This run uses the ASAP7 PDK with modified .lib files. The gates' delay, capacitance and power values were changed, so the results differ from those of the original ASAP7. The other PDK files (.lef, .gds, wire RC) are unchanged.

--- src/rtl/fifo_stream_drain_pkg.sv ---
// Shared constants, types and pointer helper for the FIFO stream drain.
package fifo_drain_pkg;
   localparam int DEF_WIDTH     = 8;
   localparam int DEF_BUF_DEPTH = 3;

   typedef logic [$clog2(DEF_BUF_DEPTH+1)-1:0] cnt_t;
   typedef logic [$clog2(DEF_BUF_DEPTH)-1:0]   ptr_t;

   // Circular pointer advance; depth need not be a power of two.
   function automatic int unsigned next_ptr(input int unsigned p, input int unsigned depth);
      return (p == depth - 1) ? 0 : p + 1;
   endfunction
endpackage

--- src/rtl/fifo_stream_drain_if.sv ---
// FIFO read port plus valid/ready stream; master is the drain side.
interface fifo_stream_drain_if
   import fifo_drain_pkg::*;
#(
   parameter int WIDTH = DEF_WIDTH
);
   logic [WIDTH-1:0] fifo_rdata_i;
   logic             fifo_empty_i;
   logic             fifo_error_i;
   logic             fifo_rd_en_o;
   logic [WIDTH-1:0] m_data_o;
   logic             m_valid_o;
   logic             m_ready_i;

   modport master (
      input  fifo_rdata_i, fifo_empty_i, fifo_error_i, m_ready_i,
      output fifo_rd_en_o, m_data_o, m_valid_o
   );

   modport slave (
      output fifo_rdata_i, fifo_empty_i, fifo_error_i, m_ready_i,
      input  fifo_rd_en_o, m_data_o, m_valid_o
   );
endinterface

--- src/rtl/fifo_stream_drain_buf.sv ---
// Circular output buffer holding words returned by the FIFO until the consumer takes them.
module drain_buf
   import fifo_drain_pkg::*;
#(
   parameter int WIDTH     = DEF_WIDTH,
   parameter int BUF_DEPTH = DEF_BUF_DEPTH
) (
   input  logic                           clk,
   input  logic                           rst_n,
   input  logic                           push,
   input  logic [WIDTH-1:0]               push_data,
   input  logic                           pop,
   input  logic                           clear,
   output logic [WIDTH-1:0]               head_data,
   output logic [$clog2(BUF_DEPTH+1)-1:0] count
);
   localparam int CW = $clog2(BUF_DEPTH+1);
   localparam int PW = $clog2(BUF_DEPTH);

   logic [WIDTH-1:0] mem [BUF_DEPTH];
   logic [PW-1:0]    hd_q, tl_q;
   logic [CW-1:0]    cnt_q;

   assign head_data = mem[hd_q];
   assign count     = cnt_q;

   always_ff @(posedge clk or negedge rst_n) begin
      if (!rst_n) begin
         for (int i = 0; i < BUF_DEPTH; i++) mem[i] <= '0;
         hd_q  <= '0;
         tl_q  <= '0;
         cnt_q <= '0;
      end else if (clear) begin
         // storage keeps stale words; count=0 keeps them invisible
         hd_q  <= '0;
         tl_q  <= '0;
         cnt_q <= '0;
      end else begin
         if (push) begin
            mem[tl_q] <= push_data;
            tl_q      <= PW'(next_ptr(32'(tl_q), BUF_DEPTH));
         end
         if (pop) hd_q <= PW'(next_ptr(32'(hd_q), BUF_DEPTH));
         case ({push, pop})
            2'b10:   cnt_q <= cnt_q + 1'b1;
            2'b01:   cnt_q <= cnt_q - 1'b1;
            default: cnt_q <= cnt_q;
         endcase
      end
   end

   always @(posedge clk) begin
      if (rst_n && !clear && push) assert (cnt_q != CW'(BUF_DEPTH));
   end
endmodule

--- src/rtl/fifo_stream_drain.sv ---
// FIFO-to-stream drain: read issue, latency absorption, sticky error.
// Optional delivered-word counter under FIFO_STREAM_DRAIN_CNT_EN.
module fifo_stream_drain
   import fifo_drain_pkg::*;
#(
   parameter int WIDTH     = DEF_WIDTH,
   parameter int BUF_DEPTH = DEF_BUF_DEPTH,
   parameter int CNT_WIDTH = 16
) (
   input  logic                 clk_i,
   input  logic                 rst_i,
   input  logic                 flush_i,
   output logic                 err_o,
   fifo_stream_drain_if.master  bus
`ifdef FIFO_STREAM_DRAIN_CNT_EN
   ,
   output logic [CNT_WIDTH-1:0] word_cnt_o
`endif
);
   localparam int CW = $clog2(BUF_DEPTH+1);

   logic [CW-1:0] count;
   logic          inflight_q;
   logic          push, pop;

   // Reserve room for the in-flight word so a read is never issued without space;
   // m_ready_i deliberately has no path here.
   assign bus.fifo_rd_en_o = rst_i && !bus.fifo_empty_i && !flush_i &&
                             ((int'(count) + int'(inflight_q)) < BUF_DEPTH);
   assign bus.m_valid_o    = (count != '0) && !flush_i;
   assign push             = inflight_q && !flush_i;
   assign pop              = bus.m_valid_o && bus.m_ready_i;

   always_ff @(posedge clk_i or negedge rst_i) begin
      if (!rst_i) inflight_q <= 1'b0;
      else        inflight_q <= bus.fifo_rd_en_o;
   end

   always_ff @(posedge clk_i or negedge rst_i) begin
      if (!rst_i)                err_o <= 1'b0;
      else if (flush_i)          err_o <= 1'b0;
      else if (bus.fifo_error_i) err_o <= 1'b1;
   end

   drain_buf #(.WIDTH(WIDTH), .BUF_DEPTH(BUF_DEPTH)) u_buf (
      .clk       (clk_i),
      .rst_n     (rst_i),
      .push      (push),
      .push_data (bus.fifo_rdata_i),
      .pop       (pop),
      .clear     (flush_i),
      .head_data (bus.m_data_o),
      .count     (count)
   );

`ifdef FIFO_STREAM_DRAIN_CNT_EN
   always_ff @(posedge clk_i or negedge rst_i) begin
      if (!rst_i)                        word_cnt_o <= '0;
      else if (flush_i)                  word_cnt_o <= '0;
      else if (pop && (~word_cnt_o != '0)) word_cnt_o <= word_cnt_o + 1'b1;
   end
`endif
endmodule

--- src/flat_wrapper.sv ---
// flat-port wrapper written by rule: the top's interface ports become plain ports
module fifo_stream_drain_flat import fifo_drain_pkg::*;
#(
   parameter int WIDTH     = DEF_WIDTH,
   parameter int BUF_DEPTH = DEF_BUF_DEPTH,
   parameter int CNT_WIDTH = 16
)
  (clk_i, rst_i, flush_i, err_o, bus_fifo_rdata_i, bus_fifo_empty_i, bus_fifo_error_i, bus_m_ready_i, bus_fifo_rd_en_o, bus_m_data_o, bus_m_valid_o);
  fifo_stream_drain_if #(.WIDTH(WIDTH)) bus_i ();
  input  logic clk_i;
  input  logic rst_i;
  input  logic flush_i;
  output logic err_o;
  input wire logic [$bits(bus_i.fifo_rdata_i)-1:0] bus_fifo_rdata_i;
  input wire logic [$bits(bus_i.fifo_empty_i)-1:0] bus_fifo_empty_i;
  input wire logic [$bits(bus_i.fifo_error_i)-1:0] bus_fifo_error_i;
  input wire logic [$bits(bus_i.m_ready_i)-1:0] bus_m_ready_i;
  output wire logic [$bits(bus_i.fifo_rd_en_o)-1:0] bus_fifo_rd_en_o;
  output wire logic [$bits(bus_i.m_data_o)-1:0] bus_m_data_o;
  output wire logic [$bits(bus_i.m_valid_o)-1:0] bus_m_valid_o;
  assign bus_i.fifo_rdata_i = bus_fifo_rdata_i;
  assign bus_i.fifo_empty_i = bus_fifo_empty_i;
  assign bus_i.fifo_error_i = bus_fifo_error_i;
  assign bus_i.m_ready_i = bus_m_ready_i;
  assign bus_fifo_rd_en_o = bus_i.fifo_rd_en_o;
  assign bus_m_data_o = bus_i.m_data_o;
  assign bus_m_valid_o = bus_i.m_valid_o;
  fifo_stream_drain #(.WIDTH(WIDTH), .BUF_DEPTH(BUF_DEPTH), .CNT_WIDTH(CNT_WIDTH)) u_core (.clk_i(clk_i), .rst_i(rst_i), .flush_i(flush_i), .err_o(err_o), .bus(bus_i));
endmodule
--- config.mk ---
export PLATFORM = asap7
export DESIGN_NAME = fifo_stream_drain_flat
export DESIGN_NICKNAME = d
export VERILOG_FILES = /design/src/rtl/fifo_stream_drain_pkg.sv /design/src/rtl/fifo_stream_drain_if.sv /design/src/rtl/fifo_stream_drain_buf.sv /design/src/rtl/fifo_stream_drain.sv /design/src/flat_wrapper.sv
export SDC_FILE = /design/constraint.sdc
export NUM_CORES = 1
export LEC_CHECK = 0
export ABC_AREA = 1
export BC_NLDM_LIB_FILES = /design/modified/asap7sc7p5t_AO_RVT_FF_nldm_211120.lib /design/modified/asap7sc7p5t_INVBUF_RVT_FF_nldm_220122.lib /design/modified/asap7sc7p5t_OA_RVT_FF_nldm_211120.lib /design/modified/asap7sc7p5t_SIMPLE_RVT_FF_nldm_211120.lib /design/modified/asap7sc7p5t_SEQ_RVT_FF_nldm_220123.lib
export BUFFER_PORTS_ARGS = -buffer_cell BUFx3_ASAP7_75t_R
export CAP_MARGIN = 20
export CORE_MARGIN = 1.2
export CORE_UTILIZATION = 50
export CORNER = BC
export CTS_CLUSTER_SIZE = 8
export DETAILED_ROUTE_END_ITERATION = 16
export GPL_ROUTABILITY_DRIVEN = 0
export MAX_ROUTING_LAYER = M5
export PLACE_DENSITY = 0.73
export SLEW_MARGIN = 20
export SYNTH_ARGS = -nofsm -noshare
export SYNTH_HDL_FRONTEND = slang
export SYNTH_SLANG_ARGS = --single-unit
export TNS_END_PERCENT = 30
--- constraint.sdc ---
# times in ps, capacitances in fF
create_clock -name clk_i -period 350 [get_ports clk_i]
set_input_delay 17.5 -clock clk_i [delete_from_list [all_inputs] [get_ports clk_i]]
set_output_delay 17.5 -clock clk_i [all_outputs]
set_load 5 [all_outputs]
--- asap7_excerpts/config.mk ---
# From asap7/config.mk (excerpt)
# The design's config.mk overrides what is set with ?=.
export DONT_USE_CELLS          = *x1p*_ASAP7* *xp*_ASAP7*
export DONT_USE_CELLS          += SDF* ICG*
export IO_PLACER_H             ?= M4
export IO_PLACER_V             ?= M5
export MIN_ROUTING_LAYER       ?= M2
export MIN_CLK_ROUTING_LAYER   ?= M4
export MAX_ROUTING_LAYER       ?= M7
--- asap7_excerpts/tech.lef ---
# From asap7/lef/asap7_tech_1x_201209.lef (excerpt)
LAYER M2
  TYPE ROUTING ;
  DIRECTION HORIZONTAL ;
  WIDTH 0.018 ;
  PITCH 0.045 0.036 ;
END M2
LAYER M3
  TYPE ROUTING ;
  DIRECTION VERTICAL ;
  PITCH 0.036 ;
  WIDTH 0.018 ;
END M3
LAYER M4
  TYPE ROUTING ;
  DIRECTION HORIZONTAL ;
  PITCH 0.048 ;
  WIDTH 0.024 ;
END M4
LAYER M5
  TYPE ROUTING ;
  DIRECTION VERTICAL ;
  PITCH 0.048 ;
  WIDTH 0.024 ;
END M5
LAYER M6
  TYPE ROUTING ;
  DIRECTION HORIZONTAL ;
  PITCH 0.064 ;
  WIDTH 0.032 ;
END M6
LAYER M7
  TYPE ROUTING ;
  DIRECTION VERTICAL ;
  PITCH 0.064 ;
  WIDTH 0.032 ;
  TYPE ROUTING ;
  DIRECTION VERTICAL ;
END M7
# From asap7/lef/asap7sc7p5t_28_R_1x_220121a.lef (excerpt)
SITE asap7sc7p5t
  CLASS CORE ;
  SIZE 0.054 BY 0.270 ;
END asap7sc7p5t
--- asap7_excerpts/setRC.tcl ---
# From asap7/setRC.tcl (excerpt)
# kohm/um and fF/um, for estimates until the routed wires are extracted.
set_layer_rc -layer M2 -resistance 4.62311E-02 -capacitance 1.84542E-01
set_layer_rc -layer M3 -resistance 3.63251E-02 -capacitance 1.53955E-01
set_layer_rc -layer M4 -resistance 2.03083E-02 -capacitance 1.89434E-01
set_layer_rc -layer M5 -resistance 1.93005E-02 -capacitance 1.71593E-01
set_layer_rc -layer M6 -resistance 1.18619E-02 -capacitance 1.76146E-01
set_layer_rc -layer M7 -resistance 1.25311E-02 -capacitance 1.47030E-01
set_wire_rc -signal -resistance 3.23151E-02 -capacitance 1.73323E-01
set_wire_rc -clock -resistance 5.13971E-02 -capacitance 1.44549E-01
--- asap7_excerpts/modified/cells.lib ---
/* modified .lib: these are not the original PDK's values */
/* An excerpt, not the whole library; the values are the modified ones that the flow read. Cells:
   for some kinds of gate, the type with the most total area after synthesis of the first run. It
   also covers part of the worst setup path after layout of the first run. Delay tables are given
   for some arcs of that path, cut to the rows and columns near its slews and loads. Of an arc's
   conditions, only those that set its delay on the path are kept. The other tables are samples, cut
   to their first index points. Units and nominal conditions, the same in each file, are given once.
   Other cells, attributes and tables are omitted. */
/* /design/modified/asap7sc7p5t_AO_RVT_FF_nldm_211120.lib (modified) */
library (asap7sc7p5t_AO_RVT_FF_nldm_211120) {
  delay_model : table_lookup;
  capacitive_load_unit (1,ff);
  leakage_power_unit : "1pW";
  time_unit : "1ps";
  voltage_unit : "1V";
  nom_voltage : 0.77;
  lu_table_template (delay_template_7x7_x1) {
    variable_1 : input_net_transition;
    variable_2 : total_output_net_capacitance;
  }
  power_lut_template (power_template_7x7_x1) {
    variable_1 : input_transition_time;
    variable_2 : total_output_net_capacitance;
  }
  cell (AO21x1_ASAP7_75t_R) {
    area : 0.08748;
    pin (Y) {
      direction : output;
      function : "(A1 * A2) + (B)";
      max_capacitance : 46.08;
      timing () {
        related_pin : "B";
        timing_sense : positive_unate;
        timing_type : combinational;
        when : "(!A1 * A2)";
        cell_fall (delay_template_7x7_x1) {
          index_1 ("5, 10");
          index_2 ("0.72, 1.44");
          values ( \
            "11.5391, 13.2201", \
            "12.3975, 14.0798" \
          );
        }
      }
    }
    pin (A1) {
      direction : input;
      capacitance : 0.458806;
    }
    pin (A2) {
      direction : input;
      capacitance : 0.469288;
    }
    pin (B) {
      direction : input;
      capacitance : 0.469503;
    }
  }
  cell (AO22x1_ASAP7_75t_R) {
    area : 0.13122;
    pin (Y) {
      direction : output;
      function : "(A1 * A2) + (B1 * B2)";
      max_capacitance : 46.08;
      timing () {
        related_pin : "B1";
        timing_sense : positive_unate;
        timing_type : combinational;
        when : "(!A1 * A2 * B2)";
        cell_fall (delay_template_7x7_x1) {
          index_1 ("20, 40");
          index_2 ("0.72, 1.44, 2.88");
          values ( \
            "17.2965, 19.0989, 22.1391", \
            "21.3022, 23.1641, 26.3013" \
          );
        }
      }
    }
    pin (A1) {
      direction : input;
      capacitance : 0.30719;
    }
    pin (A2) {
      direction : input;
      capacitance : 0.333809;
    }
    pin (B1) {
      direction : input;
      capacitance : 0.32522;
    }
    pin (B2) {
      direction : input;
      capacitance : 0.344935;
    }
  }
  cell (AOI21x1_ASAP7_75t_R) {
    area : 0.11664;
    leakage_power () {
      value : 122.805;
    }
    pin (Y) {
      direction : output;
      function : "(!A1 * !B) + (!A2 * !B)";
      max_capacitance : 23.04;
      internal_power () {
        related_pin : "B";
        when : "(!A1 * !A2)";
        rise_power (power_template_7x7_x1) {
          index_1 ("5, 10");
          index_2 ("0.36, 0.72");
          values ( \
            "0.474208, 0.48119", \
            "0.466228, 0.470101" \
          );
        }
      }
    }
    pin (A1) {
      direction : input;
      capacitance : 0.917445;
    }
    pin (A2) {
      direction : input;
      capacitance : 0.80643;
    }
    pin (B) {
      direction : input;
      capacitance : 0.918799;
    }
  }
}
/* /design/modified/asap7sc7p5t_INVBUF_RVT_FF_nldm_220122.lib (modified) */
library (asap7sc7p5t_INVBUF_RVT_FF_nldm_211120) {
  lu_table_template (delay_template_7x7_x1) {
    variable_1 : input_net_transition;
    variable_2 : total_output_net_capacitance;
  }
  cell (BUFx12f_ASAP7_75t_R) {
    area : 0.26244;
    leakage_power () {
      value : 975.878;
    }
    pin (Y) {
      direction : output;
      function : "A";
      max_capacitance : 368.64;
    }
    pin (A) {
      direction : input;
      capacitance : 2.23751;
    }
  }
  cell (BUFx3_ASAP7_75t_R) {
    area : 0.08748;
    pin (Y) {
      direction : output;
      function : "A";
      max_capacitance : 92.16;
      timing () {
        related_pin : "A";
        timing_sense : positive_unate;
        timing_type : combinational;
        cell_fall (delay_template_7x7_x1) {
          index_1 ("5, 10, 20");
          index_2 ("1.44, 2.88, 5.76, 11.52");
          values ( \
            "11.0795, 12.545, 15.0169, 19.3828", \
            "12.5482, 14.0147, 16.4805, 20.8481", \
            "15.3549, 16.818, 19.2884, 23.6676" \
          );
        }
      }
    }
    pin (A) {
      direction : input;
      capacitance : 0.596421;
    }
  }
  cell (INVx1_ASAP7_75t_R) {
    area : 0.04374;
    leakage_power () {
      value : 45.3365;
    }
    pin (Y) {
      direction : output;
      function : "!A";
      max_capacitance : 46.08;
      timing () {
        related_pin : "A";
        timing_sense : negative_unate;
        timing_type : combinational;
        cell_rise (delay_template_7x7_x1) {
          index_1 ("5, 10, 20");
          index_2 ("1.44, 2.88");
          values ( \
            "8.45559, 13.0169", \
            "10.4392, 14.98", \
            "13.75, 19.1284" \
          );
        }
      }
    }
    pin (A) {
      direction : input;
      capacitance : 0.758925;
    }
  }
}
/* /design/modified/asap7sc7p5t_OA_RVT_FF_nldm_211120.lib (modified) */
library (asap7sc7p5t_OA_RVT_FF_nldm_211120) {
  lu_table_template (delay_template_7x7_x1) {
    variable_1 : input_net_transition;
    variable_2 : total_output_net_capacitance;
  }
  cell (OA22x2_ASAP7_75t_R) {
    area : 0.1458;
    leakage_power () {
      value : 228.846;
    }
    pin (Y) {
      direction : output;
      function : "(A1 * B1) + (A1 * B2) + (A2 * B1) + (A2 * B2)";
      max_capacitance : 92.16;
      timing () {
        related_pin : "A1";
        timing_sense : positive_unate;
        timing_type : combinational;
        cell_rise (delay_template_7x7_x1) {
          index_1 ("5, 10, 20");
          index_2 ("1.44, 2.88");
          values ( \
            "12.9123, 14.8608", \
            "13.9388, 15.909", \
            "16.2914, 18.2373" \
          );
        }
      }
    }
    pin (A1) {
      direction : input;
      capacitance : 0.708544;
    }
    pin (A2) {
      direction : input;
      capacitance : 0.753526;
    }
    pin (B1) {
      direction : input;
      capacitance : 0.653315;
    }
    pin (B2) {
      direction : input;
      capacitance : 0.717119;
    }
  }
}
/* /design/modified/asap7sc7p5t_SIMPLE_RVT_FF_nldm_211120.lib (modified) */
library (asap7sc7p5t_SIMPLE_RVT_FF_nldm_250407) {
  lu_table_template (delay_template_7x7) {
    variable_1 : input_net_transition;
    variable_2 : total_output_net_capacitance;
  }
  power_lut_template (power_template_7x7) {
    variable_1 : input_transition_time;
    variable_2 : total_output_net_capacitance;
  }
  cell (AND3x1_ASAP7_75t_R) {
    area : 0.08748;
    cell_leakage_power : 63.8375;
    leakage_power () {
      value : 63.8375;
    }
    pin (Y) {
      direction : output;
      function : "(A * B * C)";
      max_capacitance : 46.08;
      timing () {
        related_pin : "A";
        timing_sense : positive_unate;
        timing_type : combinational;
        cell_rise (delay_template_7x7) {
          index_1 ("5, 10");
          index_2 ("0.72, 1.44");
          values ( \
            "16.0344, 18.6404", \
            "17.3127, 19.9042" \
          );
        }
      }
    }
    pin (A) {
      direction : input;
      capacitance : 0.522658;
    }
    pin (B) {
      direction : input;
      capacitance : 0.489958;
    }
    pin (C) {
      direction : input;
      capacitance : 0.516334;
    }
  }
  cell (NAND2x1_ASAP7_75t_R) {
    area : 0.08748;
    cell_leakage_power : 140.934;
    leakage_power () {
      value : 140.934;
    }
    pin (Y) {
      direction : output;
      function : "(!A) + (!B)";
      max_capacitance : 46.08;
      timing () {
        related_pin : "A";
        timing_sense : negative_unate;
        timing_type : combinational;
        cell_rise (delay_template_7x7) {
          index_1 ("5, 10");
          index_2 ("0.72, 1.44, 2.88");
          values ( \
            "8.68553, 10.9281, 15.2872", \
            "10.5213, 12.7772, 17.166" \
          );
        }
      }
    }
    pin (A) {
      direction : input;
      capacitance : 1.12214;
    }
    pin (B) {
      direction : input;
      capacitance : 1.12377;
    }
  }
  cell (NOR2x1_ASAP7_75t_R) {
    area : 0.08748;
    cell_leakage_power : 88.9934;
    leakage_power () {
      value : 88.9934;
    }
    pin (Y) {
      direction : output;
      function : "(!A * !B)";
      max_capacitance : 46.08;
      timing () {
        related_pin : "A";
        timing_sense : negative_unate;
        timing_type : combinational;
        cell_fall (delay_template_7x7) {
          index_1 ("20, 40, 80");
          index_2 ("1.44, 2.88, 5.76");
          values ( \
            "8.8759, 11.4811, 16.1211", \
            "11.47, 14.8557, 20.3779", \
            "14.9082, 19.3782, 26.6233" \
          );
        }
      }
      internal_power () {
        related_pin : "B";
        rise_power (power_template_7x7) {
          index_1 ("5, 10, 20");
          index_2 ("0.72, 1.44");
          values ( \
            "0.949927, 0.971879", \
            "0.925519, 0.943724", \
            "0.921206, 0.930443" \
          );
        }
      }
    }
    pin (A) {
      direction : input;
      capacitance : 0.871552;
    }
    pin (B) {
      direction : input;
      capacitance : 0.883352;
    }
  }
  cell (TIEHIx1_ASAP7_75t_R) {
    area : 0.04374;
    cell_leakage_power : 0.89944;
    leakage_power () {
      value : 0.89944;
    }
    pin (H) {
      direction : output;
      function : "1";
    }
  }
  cell (XNOR2x2_ASAP7_75t_R) {
    area : 0.16038;
    cell_leakage_power : 267.051;
    leakage_power () {
      value : 267.051;
    }
    pin (Y) {
      direction : output;
      function : "(A * B) + (!A * !B)";
      max_capacitance : 92.16;
      timing () {
        related_pin : "A";
        timing_sense : non_unate;
        timing_type : combinational;
        cell_rise (delay_template_7x7) {
          index_1 ("5, 10, 20");
          index_2 ("1.44, 2.88, 5.76");
          values ( \
            "21.7721, 24.1528, 28.4272", \
            "22.9852, 25.3717, 29.6417", \
            "25.1085, 27.4919, 31.773" \
          );
        }
      }
    }
    pin (A) {
      direction : input;
      capacitance : 1.19046;
    }
    pin (B) {
      direction : input;
      capacitance : 1.11577;
    }
  }
}
/* /design/modified/asap7sc7p5t_SEQ_RVT_FF_nldm_220123.lib (modified) */
library (asap7sc7p5t_SEQ_RVT_FF_nldm_220123) {
  lu_table_template (delay_template_7x7) {
    variable_1 : input_net_transition;
    variable_2 : total_output_net_capacitance;
  }
  power_lut_template (passive_power_template_7x1) {
    variable_1 : input_transition_time;
  }
  cell (DFFASRHQNx1_ASAP7_75t_R) {
    area : 0.37908;
    leakage_power () {
      value : 230.712;
    }
    pin (QN) {
      direction : output;
      function : "IQN";
      max_capacitance : 46.08;
      timing () {
        related_pin : "CLK";
        timing_sense : non_unate;
        timing_type : rising_edge;
        cell_fall (delay_template_7x7) {
          index_1 ("10, 20");
          index_2 ("0.72, 1.44, 2.88");
          values ( \
            "26.2577, 28.9648, 33.3232", \
            "28.1912, 30.894, 35.2584" \
          );
        }
      }
    }
    pin (CLK) {
      direction : input;
      capacitance : 0.432711;
      internal_power () {
        when : "(!D * !RESETN * !SETN * !QN)";
        rise_power (passive_power_template_7x1) {
          index_1 ("5, 10, 20");
          values ( \
            "0.58203, 0.573608, 0.565451" \
          );
        }
      }
    }
    pin (D) {
      direction : input;
      capacitance : 0.536149;
    }
    pin (RESETN) {
      direction : input;
      capacitance : 0.690502;
    }
    pin (SETN) {
      direction : input;
      capacitance : 1.00144;
    }
    ff (IQN,IQNN) {
      clear : "!SETN";
      clocked_on : "CLK";
      next_state : "!D";
      preset : "!RESETN";
    }
  }
}
Results with the modified .lib:
# ---- Cells and area after synthesis of the first run, for the excerpt's cell types
# cell_type n total_area_um2
set synth_cell_usage {}
lappend synth_cell_usage {DFFASRHQNx1 32 12.131}
lappend synth_cell_usage {NOR2x1 36 3.149}
lappend synth_cell_usage {AOI21x1 20 2.333}
lappend synth_cell_usage {INVx1 40 1.750}
lappend synth_cell_usage {AO21x1 19 1.662}
lappend synth_cell_usage {AO22x1 8 1.050}
lappend synth_cell_usage {BUFx12f 2 0.525}
lappend synth_cell_usage {OA22x2 2 0.292}
lappend synth_cell_usage {AND3x1 2 0.175}
lappend synth_cell_usage {XNOR2x2 1 0.160}
lappend synth_cell_usage {NAND2x1 1 0.087}
lappend synth_cell_usage {TIEHIx1 1 0.044}
lappend synth_cell_usage {{types not in the excerpt (11)} 17 1.968}
lappend synth_cell_usage {{all cells} 181 25.325}

# ---- Worst setup path after layout of the first run, arc by arc
# With extracted wires. A load is pins plus wire; the timer also models wire resistance, so a delay can differ from the table's value at that load.
dict set report layout_path_start {
  kind {reg-to-output}
  launch_clock_arrival_ps 31.5
}
# cell_type arc edges wire_delay_in_ps input_transition_ps load_fF arc_delay_ps t_out_ps
set layout_path_arcs {}
lappend layout_path_arcs {DFFASRHQNx1 {CLK to QN} {rise to fall} 0.0 17.4 1.78 31.4 62.9}
lappend layout_path_arcs {INVx1 {A to Y} {fall to rise} 0.1 14.7 2.84 16.7 79.7}
lappend layout_path_arcs {NOR2x1 {A to Y} {rise to fall} 0.2 24.3 5.09 15.6 95.4}
lappend layout_path_arcs {AO22x1 {B1 to Y} {fall to fall} 0.5 22.5 0.53 17.3 113.3}
lappend layout_path_arcs {AO21x1 {B to Y} {fall to fall} 0.0 5.6 0.96 12.2 125.5}
lappend layout_path_arcs {BUFx3 {A to Y} {fall to fall} 0.1 6.7 5.19 14.8 140.4}
dict set report layout_capture {
  arrival_time_ps 140.8
  required_ps 332.5
  setup_slack_ps 191.7
}

Results with the modified .lib:
==> reports/qor.yml, run 1 <==
io_pins: 25
drt_iter0_drc: 37
nNetsFinal: 259
via_per_inst: 5.541
clock-sinks: 32
wl_m3_um: 193
cts_tree: "built"
antenna_left: 0
ys_top_cells_by_count: "INVx1, NOR2x1, DFFASRHQNx1"
dp_hpwl_um: 283.6
placed_cells: 278
topRoutingLayerUsed: "M5"
cp.arrival_ps: 141
finalCritPeriodShare: 0.4524
m4_length_um: 37
ys_top_cells_by_area: "DFFASRHQNx1, NOR2x1, AOI21x1, INVx1, AO21x1"
finalClockSkew_ps: 1.950
clock_latency_ps: 32
synth_area_per_cell_sq_um: 0.1399
maxCapViolCount: 0
htreeDepth: 2
total_power_w: 0.0006931
ys_types: 23
postCtsSetupRepairBufs: 0
drive_gt1_frac: 0.2154
grt_pass1_vias: 1515
cpPeakStageDelay_ps: 31
synth_seq_cells: 32
grt_pass1_wl_um: 680
synth_top_area_cell: "DFFASRHQNx1"
irDropWorstVdd_uv: 3221
grt_usage: 0.07833
leakage_nw: 20.55
path_cells: "INVx1 > NOR2x1 > AO22x1 > AO21x1 > BUFx3"
crit_type: "flop to output pin"
avgRoutedWirePerCell_um: 1.358
setup_violations: 0
routed_wl_um: 402
outcome: "finished clean"
die_h_um: 9.516
timing.hold.ws_ps: 2.395
io_buffers: 24
die_x_um: 9.516
powerDensity_nw_per_um2: 22510
rsz0062_at_grt: "false"
async_flop_share: 1.000
crit_path_end_kind: "output pin"
finalHoldViolations: 0
critPathSlowestCell: "DFFASRHQNx1"
fin_crit_ps: 158.3
max_slew_margin: 0.6589
m2Wirelength_um: 155
netlist_area_sq_um: 25.33
cts.clk_slew.worst_paths_ps: 17
regArea_sq_um: 12.13
seq_area_frac_synth: 0.4790
core_area_sq_um: 47.75
gr-total-overflow: 0
crit_buf_inv: 2
drv_slew: 0
antenna_cells: 0
critPathTopFamily: "buffers and inverters"
synth_ff_type: "DFFASRHQNx1"
worstMarginPinSlew_ps: 109.2
grt_max_degree: 34
required_ps: 333
clockBufferDepth: 2
netlist_instances: 181
yosysMostFrequentCell: "INVx1"
fill_cells: 285
syn2layout_area_growth_pct: 21.59
cp_max_fo: 9
clock-root-buffer: "BUFx2"
ys_warn_count: 1
std_cell_rows: 25
multi_input_area_sq_um: 10.06
hp-class: "primary input to flop"
worstSetupStartpointType: "flop"
clock.fmax_mhz: 6315
cts_buffers: 5
layout_setup_ws_ps: 191.7
vias: 1640
dp_slack_ps: 204.6
die_area_sq_um: 90.55
finalSetupTns_ps: 0
start_util: 0.5304
fin_cells: 296
synth_top_area_share: 0.4790
drc: 0
dr.pass1.iters: 3
## sequential cells by signal, summed over array words and instances (netlist names)
name	flops
u_core.u_buf.hd_q	2
u_core.inflight_q	1
u_core.err_o	1
u_core.u_buf.count	2
u_core.u_buf.tl_q	2
u_core.u_buf.mem	24
## repair_timing
| item | CTS | global route |
|---|---|---|
| resized for setup | 0 | 0 |
| hold endpoints to repair | 54 | 0 |
| hold buffers | 10 | 0 |
## worst register-to-register path, stage by stage, from the launching register on
cell         delay, ps
DFFASRHQNx1         38
INVx1               19
AND3x1              59
NOR2x1              16
AOI21x1              8
## cells by family (layout without fill, tap and decap cells)
family	Yosys count	in the layout	synth area share
AOI/OAI and AO/OA	53	53	0.2297
xor gates and xnor gates	1	1	0.006333
buffers and inverters	50	84	0.1220
DFF	32	32	0.4790
other	1	32	0.001727
and+or+nand+nor	44	44	0.1612
## report_power, final
| group | switching [W] | internal [W] |
|---|---|---|
| combinational | 0.000116 | 0.000157 |
| sequential | 0.0000250 | 0.000271 |
| clock | 0.0000423 | 0.0000829 |
| total | 0.000183 | 0.000510 |
## stage by stage
stage,cell area (sq um),util
after floorplan,26.68,-
after global placement,29.06,0.6086
after detailed placement,29.06,0.6086
after CTS,30.79,0.6449
after global routing,30.79,0.6449
final,30.79,0.6449
## cells in the final DEF, fill, tap and decap left out
cell type,n
AND2x2,1
OA22x2,2
AO21x2,1
BUFx3,24
DFFASRHQNx1,32
NOR2x1,36
INVx5,1
NAND2x1,1
BUFx2,15
TIEHIx1,32
AND3x1,2
AOI211x1,1
BUFx12,2
OA21x2,2
INVx2,1
AOI21x1,20
AO22x1,8
XNOR2x2,1
BUFx8,1
AO21x1,19
NOR3x1,2
AND4x2,1
INVx1,40
AND2x4,1
## layout make-up
cell class,count,share of cell area
sequential,32,0.3939
multi-input combinational,98,0.3267
timing repair buffer,34,0.09186
inverter,42,0.06203
tap,50,0.04735
tie,32,0.04545
clock buffer,8,0.03267
## path summary, 6_finish.rpt
path	slack [ps]	to	depth (start not counted)	startpoint
min in group asynchronous	4	u_core.err_o	2	rst_i
hold reg to reg	34	u_core.u_buf.mem[11]	3	u_core.u_buf.mem[11]
hold / removal	2	u_core.inflight_q	3	bus_fifo_empty_i
setup reg to reg	201	u_core.u_buf.mem[14]	4	u_core.inflight_q
setup / recovery	192	bus_m_data_o[2]	5	u_core.u_buf.hd_q[1]
max in group asynchronous	328	u_core.inflight_q	2	rst_i
## per-layer routing
layer / track usage / vias to the layer above
M2: 0.1358 / 874
M3: 0.1144 / 88
M7: - / -
M1: - / 657
M5: 0.02137 / 0
M4: 0.02329 / 21
M6: - / 0
No activity file was read; power rests on OpenSTA's default activity.
==> run 2: changes to the inputs <==
==> constraint.sdc (replaced) <==
# times in ps, capacitances in fF
create_clock -name clk_i -period 162 [get_ports clk_i]
set_input_delay 8.1 -clock clk_i [delete_from_list [all_inputs] [get_ports clk_i]]
set_output_delay 8.1 -clock clk_i [all_outputs]
set_load 5 [all_outputs]
Results with the modified .lib:
==> reports/qor.yml, run 2 (synthesized netlist as in run 1, its figures left out) <==
grt_usage: 0.08141  # +0.003083
fin_crit_ps: 147.6
rsz0062_at_grt: "false"
m4_length_um: 44  # +19%
syn2layout_area_growth_pct: 26.95
core_area_sq_um: 47.75  # unchanged
start_util: 0.5304  # unchanged
cts_repair_resize_count: 0  # unchanged
clock-sinks: 32  # unchanged
largest_reg_flops: 24  # unchanged
m2Wirelength_um: 154  # -0.65%
gr-total-overflow: 0  # unchanged
io_buffers: 24  # unchanged
powerDensity_nw_per_um2: 46830  # +110%
avgRoutedWirePerCell_um: 1.325  # -2.4%
leakage_nw: 22.31  # +8.5%
cp.arrival_ps: 140  # about the same
finalCritPeriodShare: 0.9112
worstSetupStartpointType: "flop"
dpl_cell_area_sq_um: 29.32  # +0.90%
dr.pass1.iters: 3  # unchanged
grt_pass1_vias: 1689  # +11%
std_cell_rows: 25  # unchanged
io_pins: 25  # unchanged
outcome: "finished clean"
antenna_left: 0  # unchanged
via_per_inst: 5.532  # -0.16%
irDropWorstVdd_uv: 8455  # +160%
dp_hpwl_um: 294.7  # +3.9%
setup_violations: 0  # unchanged
die_x_um: 9.516  # unchanged
required_ps: 154  # -179 ps
wl_m3_um: 197  # +2.1%
clock.fmax_mhz: 6774
cts.clk_slew.worst_paths_ps: 19  # +2 ps
vias: 1737  # +5.9%
grt_pass1_wl_um: 718  # +5.6%
crit_path_end_kind: "output pin"
crit_type: "flop to output pin"
die_h_um: 9.516  # unchanged
drv_slew: 0  # unchanged
clockBufferDepth: 2  # unchanged
hold_buffers: 23  # +13
drt_iter0_drc: 30  # -19%
nNetsFinal: 277  # +6.9%
die_area_sq_um: 90.55  # unchanged
final_cell_mix: "INVx1, NOR2x1, DFFASRHQNx1, TIEHIx1, BUFx2"
cts_tree: "built"
drive_gt1_frac: 0.2689  # +0.05349
finalHoldViolations: 0  # unchanged
antenna_cells: 0  # unchanged
clock-root-buffer: "BUFx2"
layout_commonest_cell: "INVx1"
worstMarginPinSlew_ps: 62.51  # -46.64 ps
maxCapViolCount: 0  # unchanged
postCtsSetupRepairBufs: 0  # unchanged
grt_max_degree: 33  # -2.9%
regMostFlops: "u_core.u_buf.mem"
hp-class: "primary input to flop"
clock_latency_ps: 32  # about the same
finalSetupTns_ps: 0  # unchanged
routed_wl_um: 416  # +3.5%
cp_max_fo: 9  # unchanged
htreeDepth: 2  # unchanged
cts_buffers: 5  # unchanged
final_area_sq_um: 32.15  # +4.4%
drc: 0  # unchanged
finalClockSkew_ps: 2.988  # +1.038 ps
max_slew_margin: 0.8046  # +0.1458
[run 2: changes by cell type in the layout (fill, tap and decap cells not counted), sizes merged]
cell  change
BUF      +18
[run 2: routing by layer]
layer | global-route usage | share of wire | up-vias
M1 | - | - | 693
M2 | 0.1390 | 0.37 | 927
M3 | 0.1207 | 0.47 | 92
M4 | 0.02055 | 0.11 | 25
M5 | 0.02612 | 0.048 | 0
M6 | - | 0 | 0
M7 | - | 0 | -
[run 2: cell type report]
| cell class | instances | area, sq um |
|---|---|---|
| Multi-Input combinational cell | 98 | 10.06 |
| Tap cell | 50 | 1.458 |
| Clock buffer | 8 | 1.006 |
| Timing Repair Buffer | 52 | 4.184 |
| Inverter | 42 | 1.910 |
| Sequential cell | 32 | 12.13 |
| Tie cell | 32 | 1.400 |
| Fill cell | 273 | 15.60 |
[run 2: final timing paths]
kind,startpoint,end,slack [ps],depth (start not counted)
worst max register to register,u_core.inflight_q,u_core.u_buf.mem[9],37,5
worst max-delay path,u_core.u_buf.hd_q[1],bus_m_data_o[5],14,5
worst min-delay path,bus_fifo_rdata_i[0],u_core.u_buf.mem[8],1,4
max in group asynchronous,rst_i,u_core.u_buf.mem[17],140,3
min in group asynchronous,rst_i,u_core.u_buf.mem[20],5,3
worst min register to register,u_core.u_buf.mem[2],u_core.u_buf.mem[2],34,3
[run 2: power by group]
group / internal [W] / switching [W] / total, W
registers: 0.000585 / 0.0000539 / 0.000639
clock network: 0.000179 / 0.0000902 / 0.000269
logic: 0.000347 / 0.000251 / 0.000598
total: 0.00111 / 0.000395 / 0.00151
[run 2: worst max-delay path, cell delays in order, from the launching register on]
cell and delay, ps:
DFFASRHQNx1 31, INVx1 16, NOR2x1 15, AO22x1 17, AO21x1 12, BUFx3 14
[run 2: per-stage QoR]
stage / util / total power, W / setup WS (ps) / cells / hold slack (ps)
4_1_cts: 0.6702 / 0.001515 / 12.25 / 312 / 0.2109
5_1_grt: 0.6733 / 0.001550 / 7.197 / 314 / 0.7187
6_report: 0.6733 / 0.001506 / 14.38 / 314 / 0.9510
2_1_floorplan: - / 0.001115 / 41.38 / 212 / -3.564
3_5_place_dp: 0.6140 / 0.001238 / 39.92 / 281 / 21.32
3_3_place_gp: 0.6140 / 0.001235 / 41.70 / 281 / 21.12
==> run 3: changes to the inputs <==
--- a/config.mk
+++ b/config.mk
@@ -16,7 +16,7 @@
 export DETAILED_ROUTE_END_ITERATION = 16
 export GPL_ROUTABILITY_DRIVEN = 0
 export MAX_ROUTING_LAYER = M5
-export PLACE_DENSITY = 0.73
+export PLACE_DENSITY = 0.72
 export SLEW_MARGIN = 20
 export SYNTH_ARGS = -nofsm -noshare
 export SYNTH_HDL_FRONTEND = slang
==> constraint.sdc (replaced) <==
# times in ps, capacitances in fF
create_clock -name clk_i -period 170 [get_ports clk_i]
set_input_delay 8.5 -clock clk_i [delete_from_list [all_inputs] [get_ports clk_i]]
set_output_delay 8.5 -clock clk_i [all_outputs]
set_load 5 [all_outputs]
Results with the modified .lib:
==> reports/qor.yml, run 3 (synthesized netlist as in run 1, its figures left out) <==
outcome: "finished clean"
m4_length_um: 39  # -11%
critPathCapture: "bus_m_data_o[7]"
cts_tree: "built"
dp_hpwl_um: 298.6  # +1.3%
clock-sinks: 32  # unchanged
dr.pass1.iters: 4  # +1
m2Wirelength_um: 171  # +11%
nNetsFinal: 275  # -0.72%
hp-class: "primary input to flop"
io_buffers: 24  # unchanged
cp.arrival_ps: 141  # +2 ps
grt_pass1_wl_um: 758  # +5.6%
syn2layout_area_growth_pct: 25.33
rsz0062_at_grt: "false"
drt_iter0_drc: 27  # -10%
std_cell_rows: 25  # unchanged
crit_type: "flop to output pin"
routed_wl_um: 433  # +4.1%
powerDensity_nw_per_um2: 42830  # -8.5%
die_x_um: 9.516  # unchanged
final_cell_mix: "INVx1, NOR2x1, DFFASRHQNx1, TIEHIx1, BUFx2"
via_per_inst: 5.679  # +2.7%
required_ps: 162  # +8 ps
drv_slew: 0  # unchanged
gr-total-overflow: 0  # unchanged
start_util: 0.5304  # unchanged
antenna_left: 0  # unchanged
cts.clk_slew.worst_paths_ps: 18  # about the same
finalSetupTns_ps: 0  # unchanged
antenna_cells: 0  # unchanged
cts_buffers: 5  # unchanged
die_area_sq_um: 90.55  # unchanged
irDropWorstVdd_uv: 6774  # -20%
clock.fmax_mhz: 6672
fin_crit_ps: 149.9
rrSetupSlack_ps: 41  # +4 ps
max_slew_margin: 0.8189  # +0.01429
drive_gt1_frac: 0.2634  # -0.005581
maxCapViolCount: 0  # unchanged
finalClockSkew_ps: 1.830  # -1.158 ps
avgRoutedWirePerCell_um: 1.388  # +4.8%
cts_repair_resize_count: 0  # unchanged
clockBufferDepth: 2  # unchanged
core_area_sq_um: 47.75  # unchanged
cp_max_fo: 9  # unchanged
dpl_cell_area_sq_um: 29.38  # +0.20%
regMostFlops: "u_core.u_buf.mem"
finalCritPeriodShare: 0.8816
die_h_um: 9.516  # unchanged
io_pins: 25  # unchanged
grt_usage: 0.08524  # +0.003828
finalHoldViolations: 0  # unchanged
reg2reg_depth: 5  # unchanged
crit_path_end_kind: "output pin"
worstMarginPinSlew_ps: 57.94  # -4.572 ps
clock_latency_ps: 31  # about the same
critPathLaunch: "u_core.u_buf.hd_q[1]"
largest_reg_flops: 24  # unchanged
htreeDepth: 2  # unchanged
final_area_sq_um: 31.74  # -1.3%
grt_max_degree: 33  # unchanged
vias: 1772  # +2.0%
layout_commonest_cell: "INVx1"
drc: 0  # unchanged
clock-root-buffer: "BUFx2"
rr_startpoint: "u_core.inflight_q"
grt_pass1_vias: 1655  # -2.0%
leakage_nw: 21.65  # -3.0%
r2r-end: "u_core.u_buf.mem[14]"
wl_m3_um: 208  # +5.6%
setup_violations: 0  # unchanged
worstSetupStartpointType: "flop"
==> run 3: stage by stage <==
step | total power (W) | util | hold WS, ps | instances | worst slack, ps
2_1_floorplan | 0.001062 | - | -3.164 | 212 | 49.38
3_3_place_gp | 0.001178 | 0.6153 | 21.54 | 281 | 47.14
3_5_place_dp | 0.001181 | 0.6153 | 21.70 | 281 | 45.14
4_1_cts | 0.001364 | 0.6647 | 1.757 | 312 | 19.32
5_1_grt | 0.001401 | 0.6647 | 1.049 | 312 | 12.03
6_report | 0.001359 | 0.6647 | 2.111 | 312 | 20.12
==> run 3: worst min-delay path by stage <==
stage	start	to	slack, ps	depth (start not counted)
after global routing	bus_fifo_rdata_i[3]	u_core.u_buf.mem[3]	1	4
final	bus_fifo_rdata_i[0]	u_core.u_buf.mem[0]	2	4
after CTS	bus_fifo_rdata_i[3]	u_core.u_buf.mem[3]	2	4
after floorplan	rst_i	u_core.err_o	-3	0
after detailed placement	bus_fifo_rdata_i[4]	u_core.u_buf.mem[20]	22	2
after global placement	bus_fifo_rdata_i[1]	u_core.u_buf.mem[17]	22	2
==> run 3: report_power, final <==
| group | switching [W] | total, W | internal, W | leakage (nW) |
|---|---|---|---|---|
| clock | 0.0000828 | 0.000178 | 0.0000953 | 0.854 |
| sequential | 0.0000505 | 0.000608 | 0.000558 | 4.18 |
| combinational | 0.000244 | 0.000573 | 0.000330 | 16.6 |
==> run 3: final cells by class <==
| class | count | area, sq um |
|---|---|---|
| inverters | 42 | 1.910 |
| fillers | 282 | 16.01 |
| tie cells | 32 | 1.400 |
| multi-input cells | 98 | 10.06 |
| clock buffers | 8 | 0.6853 |
| well taps | 50 | 1.458 |
| repair buffers | 50 | 4.097 |
| flip-flops and latches | 32 | 12.13 |
==> run 3: worst max-delay path, cell delays in order, from the launching register on <==
cell and delay [ps]:
DFFASRHQNx1 31, INVx1 16, NOR2x1 16, AO22x1 18, AO21x1 12, BUFx3 15
==> run 3: routing by layer <==
layer | global-route usage | share of wire | vias to the layer above
M1 | - | - | 689
M2 | 0.1524 | 0.39 | 980
M3 | 0.1246 | 0.48 | 87
M4 | 0.02420 | 0.090 | 16
M5 | 0.01899 | 0.030 | 0
M6 | - | 0 | 0
M7 | - | 0 | -
==> run 3: what timing repair did <==
action / CTS / global route
setup buffers: 0 / 0
setup endpoints to repair: 0 / 0
hold endpoints to repair: 31 / 0
hold buffers: 23 / 0
